## src/rtl/multi_oneshot.sv

```systemverilog
// Multi-channel one-shot pulse generator. Each channel turns a trigger rising edge into a
// delayed pulse of programmable width, then an optional holdoff. Channels can be set as
// retriggerable, and report a done strobe and a sticky missed-edge flag.
module multi_oneshot #(
  parameter int unsigned NUM_CH  = 4,
  parameter int unsigned DELAY_W = 12,
  parameter int unsigned WIDTH_W = 13,
  parameter int unsigned HOLD_W  = 8
) (
  input  logic                      clk_i,
  input  logic                      reset_ni,
  input  logic [NUM_CH-1:0]         enable_i,
  input  logic [NUM_CH-1:0]         trigger_i,
  input  logic [NUM_CH-1:0]         retrig_i,
  input  logic [NUM_CH*DELAY_W-1:0] cfg_delay_i,
  input  logic [NUM_CH*WIDTH_W-1:0] cfg_width_i,
  input  logic [HOLD_W-1:0]         cfg_holdoff_i,
  input  logic                      clear_missed_i,
  output logic [NUM_CH-1:0]         pulse_o,
  output logic [NUM_CH-1:0]         busy_o,
  output logic [NUM_CH-1:0]         done_o,
  output logic [NUM_CH-1:0]         missed_o
);

  localparam int unsigned DwMax = (DELAY_W > WIDTH_W) ? DELAY_W : WIDTH_W;
  localparam int unsigned CntW  = (DwMax > HOLD_W) ? DwMax : HOLD_W;
  localparam logic [CntW-1:0] CntOne = CntW'(1);

  typedef enum logic [1:0] {StIdle, StDelay, StPulse, StHoldoff} state_e;

  state_e              state_q [NUM_CH];
  state_e              state_d [NUM_CH];
  logic [CntW-1:0]     cnt_q   [NUM_CH];
  logic [CntW-1:0]     cnt_d   [NUM_CH];
  logic [WIDTH_W-1:0]  wid_q   [NUM_CH];
  logic [WIDTH_W-1:0]  wid_d   [NUM_CH];
  logic [HOLD_W-1:0]   hold_q  [NUM_CH];
  logic [HOLD_W-1:0]   hold_d  [NUM_CH];
  logic [DELAY_W-1:0]  cfg_delay_ch [NUM_CH];
  logic [WIDTH_W-1:0]  cfg_width_ch [NUM_CH];
  logic [NUM_CH-1:0]   pulse_q, pulse_d;
  logic [NUM_CH-1:0]   done_q, done_d;
  logic [NUM_CH-1:0]   missed_q, missed_d;
  logic [NUM_CH-1:0]   trig_prev_q;
  logic [NUM_CH-1:0]   trig_edge;
  logic [NUM_CH-1:0]   miss_set;

  for (genvar g = 0; g < NUM_CH; g++) begin : g_cfg
    assign cfg_delay_ch[g] = cfg_delay_i[g*DELAY_W +: DELAY_W];
    assign cfg_width_ch[g] = cfg_width_i[g*WIDTH_W +: WIDTH_W];
  end

  // Next-state logic for every channel FSM plus the shared missed-flag update.
  always_comb begin
    trig_edge = trigger_i & ~trig_prev_q;
    pulse_d   = pulse_q;
    done_d    = '0;
    miss_set  = '0;
    for (int i = 0; i < NUM_CH; i++) begin
      state_d[i] = state_q[i];
      cnt_d[i]   = cnt_q[i];
      wid_d[i]   = wid_q[i];
      hold_d[i]  = hold_q[i];
      if (!enable_i[i]) begin
        // Disabled channels drop silently: no done, no missed, config latches kept.
        state_d[i] = StIdle;
        cnt_d[i]   = '0;
        pulse_d[i] = 1'b0;
      end else begin
        unique case (state_q[i])
          StIdle: begin
            // A zero-width request is dropped without counting as missed.
            if (trig_edge[i] && (cfg_width_ch[i] != '0)) begin
              wid_d[i]  = cfg_width_ch[i];
              hold_d[i] = cfg_holdoff_i;
              if (cfg_delay_ch[i] == '0) begin
                state_d[i] = StPulse;
                cnt_d[i]   = CntW'(cfg_width_ch[i]) - CntOne;
                pulse_d[i] = 1'b1;
              end else begin
                state_d[i] = StDelay;
                cnt_d[i]   = CntW'(cfg_delay_ch[i]) - CntOne;
              end
            end
          end
          StDelay: begin
            miss_set[i] = trig_edge[i];
            if (cnt_q[i] == '0) begin
              state_d[i] = StPulse;
              cnt_d[i]   = CntW'(wid_q[i]) - CntOne;
              pulse_d[i] = 1'b1;
            end else begin
              cnt_d[i] = cnt_q[i] - CntOne;
            end
          end
          StPulse: begin
            // Retrigger reload beats terminal count so the pulse has no gap.
            if (trig_edge[i] && retrig_i[i] && (cfg_width_ch[i] != '0)) begin
              cnt_d[i] = CntW'(cfg_width_ch[i]) - CntOne;
            end else begin
              miss_set[i] = trig_edge[i];
              if (cnt_q[i] == '0) begin
                pulse_d[i] = 1'b0;
                done_d[i]  = 1'b1;
                if (hold_q[i] == '0) begin
                  state_d[i] = StIdle;
                  cnt_d[i]   = '0;
                end else begin
                  state_d[i] = StHoldoff;
                  cnt_d[i]   = CntW'(hold_q[i]) - CntOne;
                end
              end else begin
                cnt_d[i] = cnt_q[i] - CntOne;
              end
            end
          end
          StHoldoff: begin
            miss_set[i] = trig_edge[i];
            if (cnt_q[i] == '0) begin
              state_d[i] = StIdle;
            end else begin
              cnt_d[i] = cnt_q[i] - CntOne;
            end
          end
          default: begin
            state_d[i] = StIdle;
            cnt_d[i]   = '0;
            pulse_d[i] = 1'b0;
          end
        endcase
      end
    end
    // A new miss in the same cycle as a clear wins.
    missed_d = (missed_q & ~{NUM_CH{clear_missed_i}}) | miss_set;
  end

  // State, counter and output registers with synchronous reset.
  always_ff @(posedge clk_i) begin
    if (!reset_ni) begin
      trig_prev_q <= '1;
      pulse_q     <= '0;
      done_q      <= '0;
      missed_q    <= '0;
      for (int i = 0; i < NUM_CH; i++) begin
        state_q[i] <= StIdle;
        cnt_q[i]   <= '0;
        wid_q[i]   <= '0;
        hold_q[i]  <= '0;
      end
    end else begin
      trig_prev_q <= trigger_i;
      pulse_q     <= pulse_d;
      done_q      <= done_d;
      missed_q    <= missed_d;
      for (int i = 0; i < NUM_CH; i++) begin
        state_q[i] <= state_d[i];
        cnt_q[i]   <= cnt_d[i];
        wid_q[i]   <= wid_d[i];
        hold_q[i]  <= hold_d[i];
      end
    end
  end

  // Busy reflects any non-idle state.
  always_comb begin
    busy_o = '0;
    for (int i = 0; i < NUM_CH; i++) begin
      busy_o[i] = (state_q[i] != StIdle);
    end
  end

  assign pulse_o  = pulse_q;
  assign done_o   = done_q;
  assign missed_o = missed_q;

endmodule

```

## config.mk

```make
export PLATFORM = asap7
export DESIGN_NAME = multi_oneshot
export DESIGN_NICKNAME = d
export VERILOG_FILES = /design/src/rtl/multi_oneshot.sv
export SDC_FILE = /design/constraint.sdc
export NUM_CORES = 1
export LEC_CHECK = 0
export BUFFER_PORTS_ARGS = -buffer_cell BUFx2_ASAP7_75t_R
export CAP_MARGIN = 20
export CORE_MARGIN = 1.2
export CORE_UTILIZATION = 53
export CORNER = TC
export CTS_CLUSTER_SIZE = 12
export DETAILED_ROUTE_END_ITERATION = 12
export GPL_TIMING_DRIVEN = 1
export PLACE_DENSITY_LB_ADDON = 0.05
export RECOVER_POWER = 100
export SETUP_SLACK_MARGIN = 15.0
export SYNTH_ARGS = -nofsm -noshare
export SYNTH_HDL_FRONTEND = slang
export SYNTH_SLANG_ARGS = --single-unit
```

## constraint.sdc

```tcl
# times in ps, capacitances in fF
create_clock -name clk_i -period 400 [get_ports clk_i]
set_input_delay 100 -clock clk_i [delete_from_list [all_inputs] [get_ports clk_i]]
set_output_delay 100 -clock clk_i [all_outputs]
set_load 2 [all_outputs]
```

After elaboration in Yosys (flattened, before gate mapping) --
Memories as Yosys holds them, arrays and structs flattened. Cells that the tools add are included.
Storage, ports and cells: register bits 16, memory bits (writable) 144, memories 4
Operators by class: add/sub/neg operators 20, equality and inequality tests 32, muxes and demuxes 154, bitwise logic cells 30, reductions and logical operators 56
Memories:
- cnt_q | words 4, bits a word 13, rd ports 4, clocked after Yosys merged registers in 0, write ports 4, line 33 | logic [CntW-1:0] cnt_q [NUM_CH];
- wid_q | words 4, bits a word 13, rd ports 4, clocked after Yosys merged registers in 0, write ports 4, line 35 | logic [WIDTH_W-1:0] wid_q [NUM_CH];
- hold_q | words 4, bits a word 8, rd ports 4, clocked after Yosys merged registers in 0, write ports 4, line 37 | logic [HOLD_W-1:0] hold_q [NUM_CH];
- state_q | words 4, bits a word 2, rd ports 4, clocked after Yosys merged registers in 0, write ports 4, line 31 | state_e state_q [NUM_CH];
Operators with widths (number):
- $mux W13 | 52
- $pmux W13 S4 | 4
- $sub A13 B1 Y13 const B | 12
- $mux W8 | 16
- $mux W2 | 36
- $logic_not A13 Y1 | 4
- $reduce_bool A13 Y1 | 4
- $sub A12 B1 Y13 const B | 4
- $logic_not A12 Y1 | 4
- $ne A2 B2 Y1 const B | 20
- $sub A8 B1 Y9 const B | 4
- $mux W1 | 34
- $logic_not A8 Y1 | 4
- $pmux W2 S4 | 4
- $reduce_and A6 Y1 | 4
- $eq A2 B2 Y1 const B | 8
- $or A1 B1 Y1 | 16
- $reduce_or A4 Y1 | 4
- $logic_and A1 B1 Y1 | 12
- $pmux W1 S3 | 4
- $reduce_bool A3 Y1 | 4
- $not A1 Y1 | 9
- $and A4 B4 Y4 | 2
- $eq A2 B1 Y1 const B | 4
- 7 further kinds | 23

Depth between registers and ports, before layout --
Gate-level depths: netlist of the first run.
depth after elaboration 8, depth in mapped cells 9, mapped depth without buffers 7

Worst setup path after synthesis of the first run --
No wires, ideal clock.
kind in2reg, start input cfg_width_i[16], end memory cnt_q[1][2] in the netlist's numbering, library setup time 20.2 ps, arrival time 376.1 ps, data required time 379.8 ps, path slack 3.7 ps, stages on the path 8, buffers on the path 1, cell sequence OR4x1 -> OR4x1 -> OA211x2 -> NOR2x1 -> AO21x1 -> BUFx2 -> OR5x1 -> OA211x2
RTL lines:
- from (decl) | line 16 | input logic [NUM_CH*WIDTH_W-1:0] cfg_width_i,
- to (decl) | line 33

==> reports/summary.txt, run 1 <==
Most common cell in the netlist -> OA211x2
Syn Area/Cell -> 0.1244 um^2
Area grow syn2layout -> 13.60%
Synthesized instance count -> 1492
Top post-synthesis cells by area -> DFFHQNx1 (25%), OA211x2 (11%), XNOR2x2 (9.6%), NAND2x1 (7.9%), AO21x1 (4.0%)
Critical path data required time -> 466 ps
DRC viols -> 0
Vias -> 15588
CP cell instances -> BUFx2 -> OR4x1 -> OR3x1 -> OA211x2 -> INVx1 -> OR3x1 -> BUFx2 -> OA211x2
Synth top cells by count -> OA211x2 (172), NAND2x1 (168), DFFHQNx1 (160)
Power per Cell Area -> 6895 nW/um^2
GP Congestion -> 0.6014
Number of global-route vias before repair -> 13776
Measured slew at the worst slew-check pin -> 197.6 ps
Largest net degree at the start of global routing -> 51
FP Rows -> 68
Rel. slew slack -> 0.3825
Vias per cell -> 8.421
Critical Path Sink Type -> flip-flop
GRT Residual Overflow -> 0
Crit path max fanout -> 42
Status -> complete, no violations
Tmin final -> 380.0 ps
Setup TNS -> 0 ps
Die Wd -> 21.11 um
Cell area after layout -> 210.9 um^2
Synth area leader -> DFFHQNx1
NetSw -> 460.8 uW
N_diodes -> 0
GR Util All Layers -> 0.1217
First-pass GRT wire length -> 7.182 mm
Placed Area -> 205.9 um^2
CP top delay family -> simple AND/OR/NAND/NOR gates
Initial DRC count -> 324
CTS H-Tree Depth -> 4
CTS tree -> built
Register share of total power -> 0.355
Clk slew on worst S/H paths -> 18 ps
WP buf/inv -> 3
Final cycle utilization of the critical path -> 0.9501
Fmax -> 2631 MHz
Sw frac -> 0.3169
Post-Syn Nets -> 1615
CP peak stage delay -> 76 ps
Longest Clk Path Bufs -> 2
FILL cells -> 1977
Final setup viols -> 0
Final Hold Viols -> 0
Arrival time worst endpoint -> 446 ps
Fin Clk Skew -> 6.513 ps
Max_cap viols -> 0
First-pass DRT Iterations -> 6
Final ANT Viol Nets -> 0
CP max stage cell -> BUFx2
Clock sink total -> 160
Seq/Total Area, Yosys -> 0.2513
Post-Route WL -> 4.643 mm
Setup bufs post-CTS -> 0
Async SR Flop Fraction -> 0
Internal Power -> 993.0 uW
Count of different cell masters after synthesis -> 39
Core Area -> 342.0 um^2
Primary flip-flop cell chosen by synthesis mapping -> DFFHQNx1
Maximum vdd drop -> 3.129 mV
Min-Delay Path Class -> in2reg
Synth warn -> 1
Gate power share -> 0.331
CTS hold repair buffers -> 0
Ratio of cells with drive above 1 in the final layout -> 0.4653
Post-DP HPWL -> 3.656 mm
Fin nets -> 1825
RSZ-0062 raised after global routing -> false
Crit path kind -> in2reg
Area fraction of the dominant cell type after synthesis -> 0.2513
Port Buffers -> 138
Worst-Skew Late Latency -> 88 ps
Top Ports -> 139
CTS buffer count -> 17
Mapped cell area -> 185.6 um^2
Leak -> 0.1993 uW
Startpoint types -> primary input
CTS Root Cell -> BUFx4
Routed length per instance -> 2.508 um
R2R Setup Slk -> 32 ps
Die area -> 445.8 um^2
Final Max Slew Viols -> 0
Die Y -> 21.11 um
Synthesized flop and latch total -> 160
Clock Power Share -> 0.314
Initial core utilization -> 0.5427
[per-layer routing]
metal	vias up	wire, um	track usage
M7	-	0	0
M4	112	496	0.02781
M2	8447	1803	0.2937
M3	1109	2210	0.2392
M1	5920	-	-
M6	0	0	0
M5	0	133	0.03022
[power by group through the flow]
stage          clock network (uW)  logic [uW]  registers (uW)
2_1_floorplan                   0         374             531
3_3_place_gp                    0         478             533
3_5_place_dp                    0         479             533
4_1_cts                       460         480             517
5_1_grt                       474         500             517
6_report                      456         481             517
[logic make-up (layout without fill, tap and decap cells)]
logic type,count (synthesis),count (layout),share of synthesized area
and+or+nand+nor,570,570,0.2838
AOI/OAI and AO/OA,470,470,0.2914
xor gates and xnor gates,146,146,0.1262
DFF,160,160,0.2513
buffers and inverters,146,369,0.04728
[worst paths after layout]
path / to / start / cells past startpoint
worst min register to register: pulse_o[1] / pulse_o[1] / 1
worst max register to register: cnt_q[0][0] / cnt_q[0][3] / 7
worst min-delay path: trig_prev_q[0] / trigger_i[0] / 2
worst max-delay path: wid_q[2][8] / cfg_width_i[33] / 8
[area by class of cell]
class | count | area, um^2 | share of cell area
sequential | 160 | 46.66 | 0.2212
multi-input combinational | 1186 | 130.3 | 0.6179
clock buffer | 22 | 4.447 | 0.02109
clock inverter | 10 | 1.298 | 0.006153
tap | 136 | 3.966 | 0.01881
timing repair buffer | 265 | 21.00 | 0.09956
inverter | 72 | 3.208 | 0.01521
[state kept, by name (all words and copies together), names as in the netlist]
register     count
cnt_q           52
done_o           4
hold_q          32
missed_o         4
pulse_o          4
state_q          8
trig_prev_q      4
wid_q           52
[layout by cell type, fill, tap and decap left out, drive strengths merged]
master and instances:
NAND3 5, OAI22 3, OA33 1, BUF 287
AOI211 4, AOI221 15, AND4 29, AO21 85
AND5 26, AND2 69, CKINVDC 1, OR3 60
OA21 63, NAND2 168, AOI21 33, AND3 83
XOR2 34, OR5 14, OR4 31, NOR3 3
DFFHQN 160, NOR2 42, OA31 1, AO221 20
OR2 40, OAI21 46, INV 81, OA22 1
OA222 2, AOI22 3, XNOR2 112, OA211 172
AO32 15, AO22 6
[through the flow]
step / cells / worst slack, ps / utilization / total power (uW) / hold slack (ps)
after global routing: 1851 / 16.42 / 0.6165 / 1491 / 33.59
final: 1851 / 19.97 / 0.6165 / 1454 / 38.67
after global placement: 1819 / 1.341 / 0.6020 / 1012 / 56.59
after CTS: 1851 / 15.78 / 0.6190 / 1457 / 35.04
after detailed placement: 1819 / -1.849 / 0.6020 / 1012 / 56.81
after floorplan: 1492 / 6.808 / - / 904.6 / 54.36
[timing repair]
action | in CTS | in global routing
cloned | 0 | 0
setup endpoints to repair | 3 | 2
pin swaps | 0 | 0
resized for setup | 4 | 2
(Power assumes the default switching activity.)
==> run 2, diff against run 1 <==
--- a/config.mk
+++ b/config.mk
@@ -8,7 +8,7 @@
 export BUFFER_PORTS_ARGS = -buffer_cell BUFx2_ASAP7_75t_R
 export CAP_MARGIN = 20
 export CORE_MARGIN = 1.2
-export CORE_UTILIZATION = 53
+export CORE_UTILIZATION = 51
 export CORNER = TC
 export CTS_CLUSTER_SIZE = 12
 export DETAILED_ROUTE_END_ITERATION = 12
==> reports/summary.txt, run 2 (synthesis gave the netlist of run 1 again) <==
Post-Route WL -> 4.679 mm (+0.78%)
DRT M2 WL -> 1.908 mm (+5.8%)
N_diodes -> 0 (unchanged)
Gate power share -> 0.337 (+0.006)
Initial core utilization -> 0.5167 (-0.02599)
Sw frac -> 0.3103 (-0.006596)
First-pass DRT Iterations -> 4 (-2)
Top Ports -> 139 (unchanged)
Setup slack after layout -> 20.61 ps (+0.6431 ps)
Vias -> 15372 (-1.4%)
Clk slew on worst S/H paths -> 18 ps (about the same)
Placed Area -> 206.1 um^2 (+0.11%)
Longest Clk Path Bufs -> 2 (unchanged)
Die Wd -> 21.48 um (+1.7%)
Max_cap viols -> 0 (unchanged)
Area grow syn2layout -> 13.44%
Fin Clk Skew -> 6.070 ps (-0.4438 ps)
Commonest non-fill, non-tap cell in the layout -> OA211x2
Initial DRC count -> 365 (+13%)
Port Buffers -> 138 (unchanged)
Rel. slew slack -> 0.4212 (+0.03870)
Status -> complete, no violations
Die Y -> 21.48 um (+1.7%)
Final ANT Viol Nets -> 0 (unchanged)
Critical Path Sink Type -> primary output
GRT Residual Overflow -> 0 (unchanged)
Critical path data required time -> 300 ps (-166 ps)
Routed length per instance -> 2.516 um (+0.29%)
Post-DP HPWL -> 3.710 mm (+1.5%)
CTS Root Cell -> BUFx4
Final Power -> 1425 uW (-2.0%)
Arrival time worst endpoint -> 279 ps (-167 ps)
Commonest cells after routing, fill and taps aside -> OA211x2 (172), NAND2x1 (168), BUFx2 (167), DFFHQNx1 (158), XNOR2x2 (111)
CTS buffer count -> 17 (unchanged)
Final cycle utilization of the critical path -> 0.9485 (-0.001608)
CP top delay family -> flip-flops
Register share of total power -> 0.363 (+0.008)
Vias per cell -> 8.265 (-1.9%)
CTS tree -> built
CTS H-Tree Depth -> 4 (unchanged)
Largest net degree at the start of global routing -> 57 (+12%)
Clock Power Share -> 0.300 (-0.014)
Cell area after layout -> 210.6 um^2 (-0.15%)
Setup TNS -> 0 ps (unchanged)
Measured slew at the worst slew-check pin -> 185.2 ps (-12.38 ps)
CP cell instances -> AND2x2 -> INVx2 -> BUFx2
Number of global-route vias before repair -> 13614 (-1.2%)
Clock sink total -> 160 (unchanged)
Routed length on M3 -> 2.218 mm (+0.36%)
GR Util All Layers -> 0.1198 (-0.001874)
Largest regs -> cnt_q: 52 flops, wid_q: 52 flops, hold_q: 32 flops
Startpoint types -> flip-flop
DRC viols -> 0 (unchanged)
Final Max Slew Viols -> 0 (unchanged)
Leak -> 0.1988 uW (-0.25%)
Die area -> 461.3 um^2 (+3.5%)
GP Congestion -> 0.6173 (+2.6%)
Min-Delay Path Class -> in2reg
Tmin final -> 379.4 ps (-0.6431 ps)
Worst slack at placement -> -2.706 ps (-0.8573 ps)
M4 WL post-DR -> 428 um (-14%)
RSZ-0062 raised after global routing -> false
Internal Power -> 982.9 uW (-1.0%)
Final setup viols -> 0 (unchanged)
Maximum vdd drop -> 3.882 mV (+24%)
Fmax -> 2636 MHz (+0.17%)
Core Area -> 359.3 um^2 (+5.0%)
Ratio of cells with drive above 1 in the final layout -> 0.4663 (+0.0009729)
Crit path kind -> reg2out
CP peak stage delay -> 80 ps (+4 ps)
FP Rows -> 70 (+2.9%)
NetSw -> 442.3 uW (-4.0%)
First-pass GRT wire length -> 7.171 mm (-0.15%)
Crit path max fanout -> 9 (-79%)
Worst-Skew Late Latency -> 87 ps (about the same)
WP buf/inv -> 2 (-1)
Power per Cell Area -> 6769 nW/um^2 (-1.8%)
Final Hold Viols -> 0 (unchanged)
CP max stage cell -> DFFHQNx1
Fin nets -> 1831 (+0.33%)
## run 2: cell count changes in the layout (fill, tap and decap cells not counted), sizes merged
cell	delta
INV	-2
BUF	+8
CKINVDC	-1
## run 2: final cells by class
class | count | area [um^2]
clock buffers | 24 | 4.505
clock inverters | 7 | 0.5686
fillers | 2111 | 148.7
inverters | 72 | 3.178
multi-input cells | 1186 | 130.1
flip-flops and latches | 160 | 46.69
well taps | 140 | 4.082
repair buffers | 271 | 21.48
## run 2: path summary, 6_finish.rpt
path                 startpoint             end  slack (ps)  cells after the start
setup reg to reg    cnt_q[0][4]     cnt_q[0][0]          28                      7
setup / recovery  state_q[0][1]       busy_o[0]          21                      3
hold / removal     trigger_i[0]  trig_prev_q[0]          38                      2
hold reg to reg      pulse_o[1]      pulse_o[1]          57                      1
## run 2: per-stage QoR
stage / utilization / hold slack [ps] / std cells
CTS: 0.5881 / 31.54 / 1854
global placement: 0.5738 / 56.43 / 1823
floorplan: - / 54.36 / 1492
finish: 0.5862 / 38.21 / 1860
detailed placement: 0.5738 / 57.17 / 1823
global route: 0.5862 / 32.33 / 1860
## run 2: repair_timing
item,in CTS,in global routing
gates cloned,0,0
setup buffers,0,6
hold buffers,0,0
resized for setup,4,2
setup endpoints to repair,2,3
## run 2: metal layers
layer	share of wire	vias to the layer above	global-route usage
M1	-	5930	-
M2	0.41	8392	0.2969
M3	0.47	939	0.2343
M4	0.091	111	0.02571
M5	0.027	0	0.02559
M6	0	0	0
M7	0	-	0
## run 2: power groups by stage
stage / Sequential, uW / Clock (uW) / Combinational, uW
finish: 518 / 428 / 480
global route: 519 / 444 / 497
CTS: 519 / 430 / 480
detailed placement: 534 / 0 / 478
global placement: 534 / 0 / 477
floorplan: 531 / 0 / 374
==> run 3, diff against run 2 <==
--- a/config.mk
+++ b/config.mk
@@ -7,8 +7,8 @@
 export LEC_CHECK = 0
 export BUFFER_PORTS_ARGS = -buffer_cell BUFx2_ASAP7_75t_R
 export CAP_MARGIN = 20
-export CORE_MARGIN = 1.2
-export CORE_UTILIZATION = 51
+export CORE_MARGIN = 0.5
+export CORE_UTILIZATION = 35
 export CORNER = TC
 export CTS_CLUSTER_SIZE = 12
 export DETAILED_ROUTE_END_ITERATION = 12
==> reports/summary.txt, run 3 (synthesis gave the netlist of run 1 again) <==
GP Congestion -> 0.5908 (-4.3%)
Final ANT Viol Nets -> 0 (unchanged)
Routed length per instance -> 2.702 um (+7.4%)
Multi-input gate area -> 130.1 um^2 (unchanged)
Clock sink total -> 160 (unchanged)
Die Wd -> 24.03 um (+12%)
RSZ-0062 raised after global routing -> false
First-pass DRT Iterations -> 4 (unchanged)
Commonest cells after routing, fill and taps aside -> OA211x2 (172), NAND2x1 (168), BUFx2 (162), DFFHQNx1 (160), BUFx3 (112)
Min-Delay Path Class -> in2reg
M3 usage -> 0.2057 (-0.02866)
Final setup viols -> 0 (unchanged)
Cell area after layout -> 216.2 um^2 (+2.7%)
Area grow syn2layout -> 16.45%
Measured slew at the worst slew-check pin -> 182.3 ps (-2.917 ps)
Port Buffers -> 138 (unchanged)
Die Y -> 24.03 um (+12%)
FILL cells -> 2728 (+29%)
Finished Layout Cells -> 1897 (+2.0%)
Startpoint types -> flip-flop
Fmax -> 2652 MHz (+0.63%)
CTS tree -> built
Final Util -> 0.4104 (-0.1757)
Fin nets -> 1838 (+0.38%)
N_diodes -> 0 (unchanged)
CTS buffer count -> 17 (unchanged)
Max_cap viols -> 0 (unchanged)
GRT M4 Usage -> 0.02457 (-0.001141)
Ratio of cells with drive above 1 in the final layout -> 0.4673 (+0.001005)
CTS Root Cell -> BUFx8
M2 Use GR -> 0.2657 (-0.03119)
First-pass GRT wire length -> 7.714 mm (+7.6%)
Power per Cell Area -> 7897 nW/um^2 (+17%)
Initial core utilization -> 0.3524 (-0.1643)
Maximum vdd drop -> 3.376 mV (-13%)
Setup TNS -> 0 ps (unchanged)
Post-Route WL -> 5.126 mm (+9.6%)
Vias per cell -> 8.016 (-3.0%)
Leak -> 0.2077 uW (+4.4%)
Post-DP HPWL -> 4.048 mm (+9.1%)
Number of global-route vias before repair -> 13801 (+1.4%)
Crit path kind -> reg2out
Tmin final -> 377.0 ps (-2.365 ps)
Rel. slew slack -> 0.4303 (+0.009117)
Initial DRC count -> 264 (-28%)
Top Ports -> 139 (unchanged)
Placed Area -> 207.7 um^2 (+0.76%)
GRT Residual Overflow -> 0 (unchanged)
Critical Path Sink Type -> primary output
Final cycle utilization of the critical path -> 0.9426 (-0.005912)
CTS hold repair buffers -> 0 (unchanged)
Status -> complete, no violations
Longest Clk Path Bufs -> 2 (unchanged)
Vias -> 15207 (-1.1%)
Inst Count DP -> 1863 (+2.2%)
Grt peak-use layer -> M2
FP Rows -> 85 (+21%)
GR Util All Layers -> 0.1068 (-0.01300)
Fin Clk Skew -> 9.079 ps (+3.010 ps)
Critical path data required time -> 300 ps (about the same)
Register Area -> 46.66 um^2 (about the same)
Largest regs -> cnt_q: 52 flops, wid_q: 52 flops, hold_q: 32 flops
Largest net degree at the start of global routing -> 62 (+8.8%)
Commonest non-fill, non-tap cell in the layout -> OA211x2
Worst-Skew Late Latency -> 84 ps (-3 ps)
Arrival time worst endpoint -> 277 ps (-2 ps)
Core Area -> 526.7 um^2 (+47%)
Final Max Slew Viols -> 0 (unchanged)
Final Hold Viols -> 0 (unchanged)
Clk slew on worst S/H paths -> 13 ps (-5 ps)
Crit path max fanout -> 9 (unchanged)
DRC viols -> 0 (unchanged)
CTS H-Tree Depth -> 4 (unchanged)
Die area -> 577.4 um^2 (+25%)
## run 3: critical path, stage by stage, from the launching register on
cell and delay, ps:
DFFHQNx1 79, AND2x2 51, INVx2 31, BUFx2 30
## run 3: stage by stage
stage               total power (uW)  setup WS, ps  hold WS (ps)
CTS                             1721         18.49         40.63
global placement                1022        -6.362         58.32
floorplan                      904.6         6.808         54.36
global route                    1754         10.08         40.29
detailed placement              1020        -6.664         58.67
finish                          1707         22.98         46.74
## run 3: report_power, final
part           internal (uW)  switching, uW  leakage [uW]  total [uW]
logic                    251            233         0.158         484
clock network            478            225        0.0144         703
registers                499           21.0        0.0353         520
## run 3: path summary, 6_finish.rpt
check,from,endpoint,slack (ps),cells past startpoint
worst max-delay path,state_q[0][1],busy_o[0],23,3
worst min-delay path,trigger_i[2],trig_prev_q[2],47,2
worst max register to register,cnt_q[0][3],cnt_q[0][7],28,8
worst min register to register,pulse_o[0],pulse_o[0],58,1
## run 3: layout make-up
class	count	area share
inverters	72	0.01470
clock buffers	26	0.04020
flip-flops and latches	160	0.2158
multi-input cells	1186	0.6017
repair buffers	278	0.1027
well taps	170	0.02293
clock inverters	5	0.001956
## run 3: routing by layer
layer	up-vias	routed length, um
M1	5944	-
M2	8503	2281
M3	633	2439
M4	127	285
M5	0	120
M6	0	0
M7	-	0
## run 3: what timing repair did
| action | 4_1_cts | 5_1_grt |
|---|---|---|
| gates resized for setup | 3 | 1 |
| endpoints found under the setup margin | 2 | 2 |
| setup buffers | 0 | 3 |
| cloned | 0 | 0 |
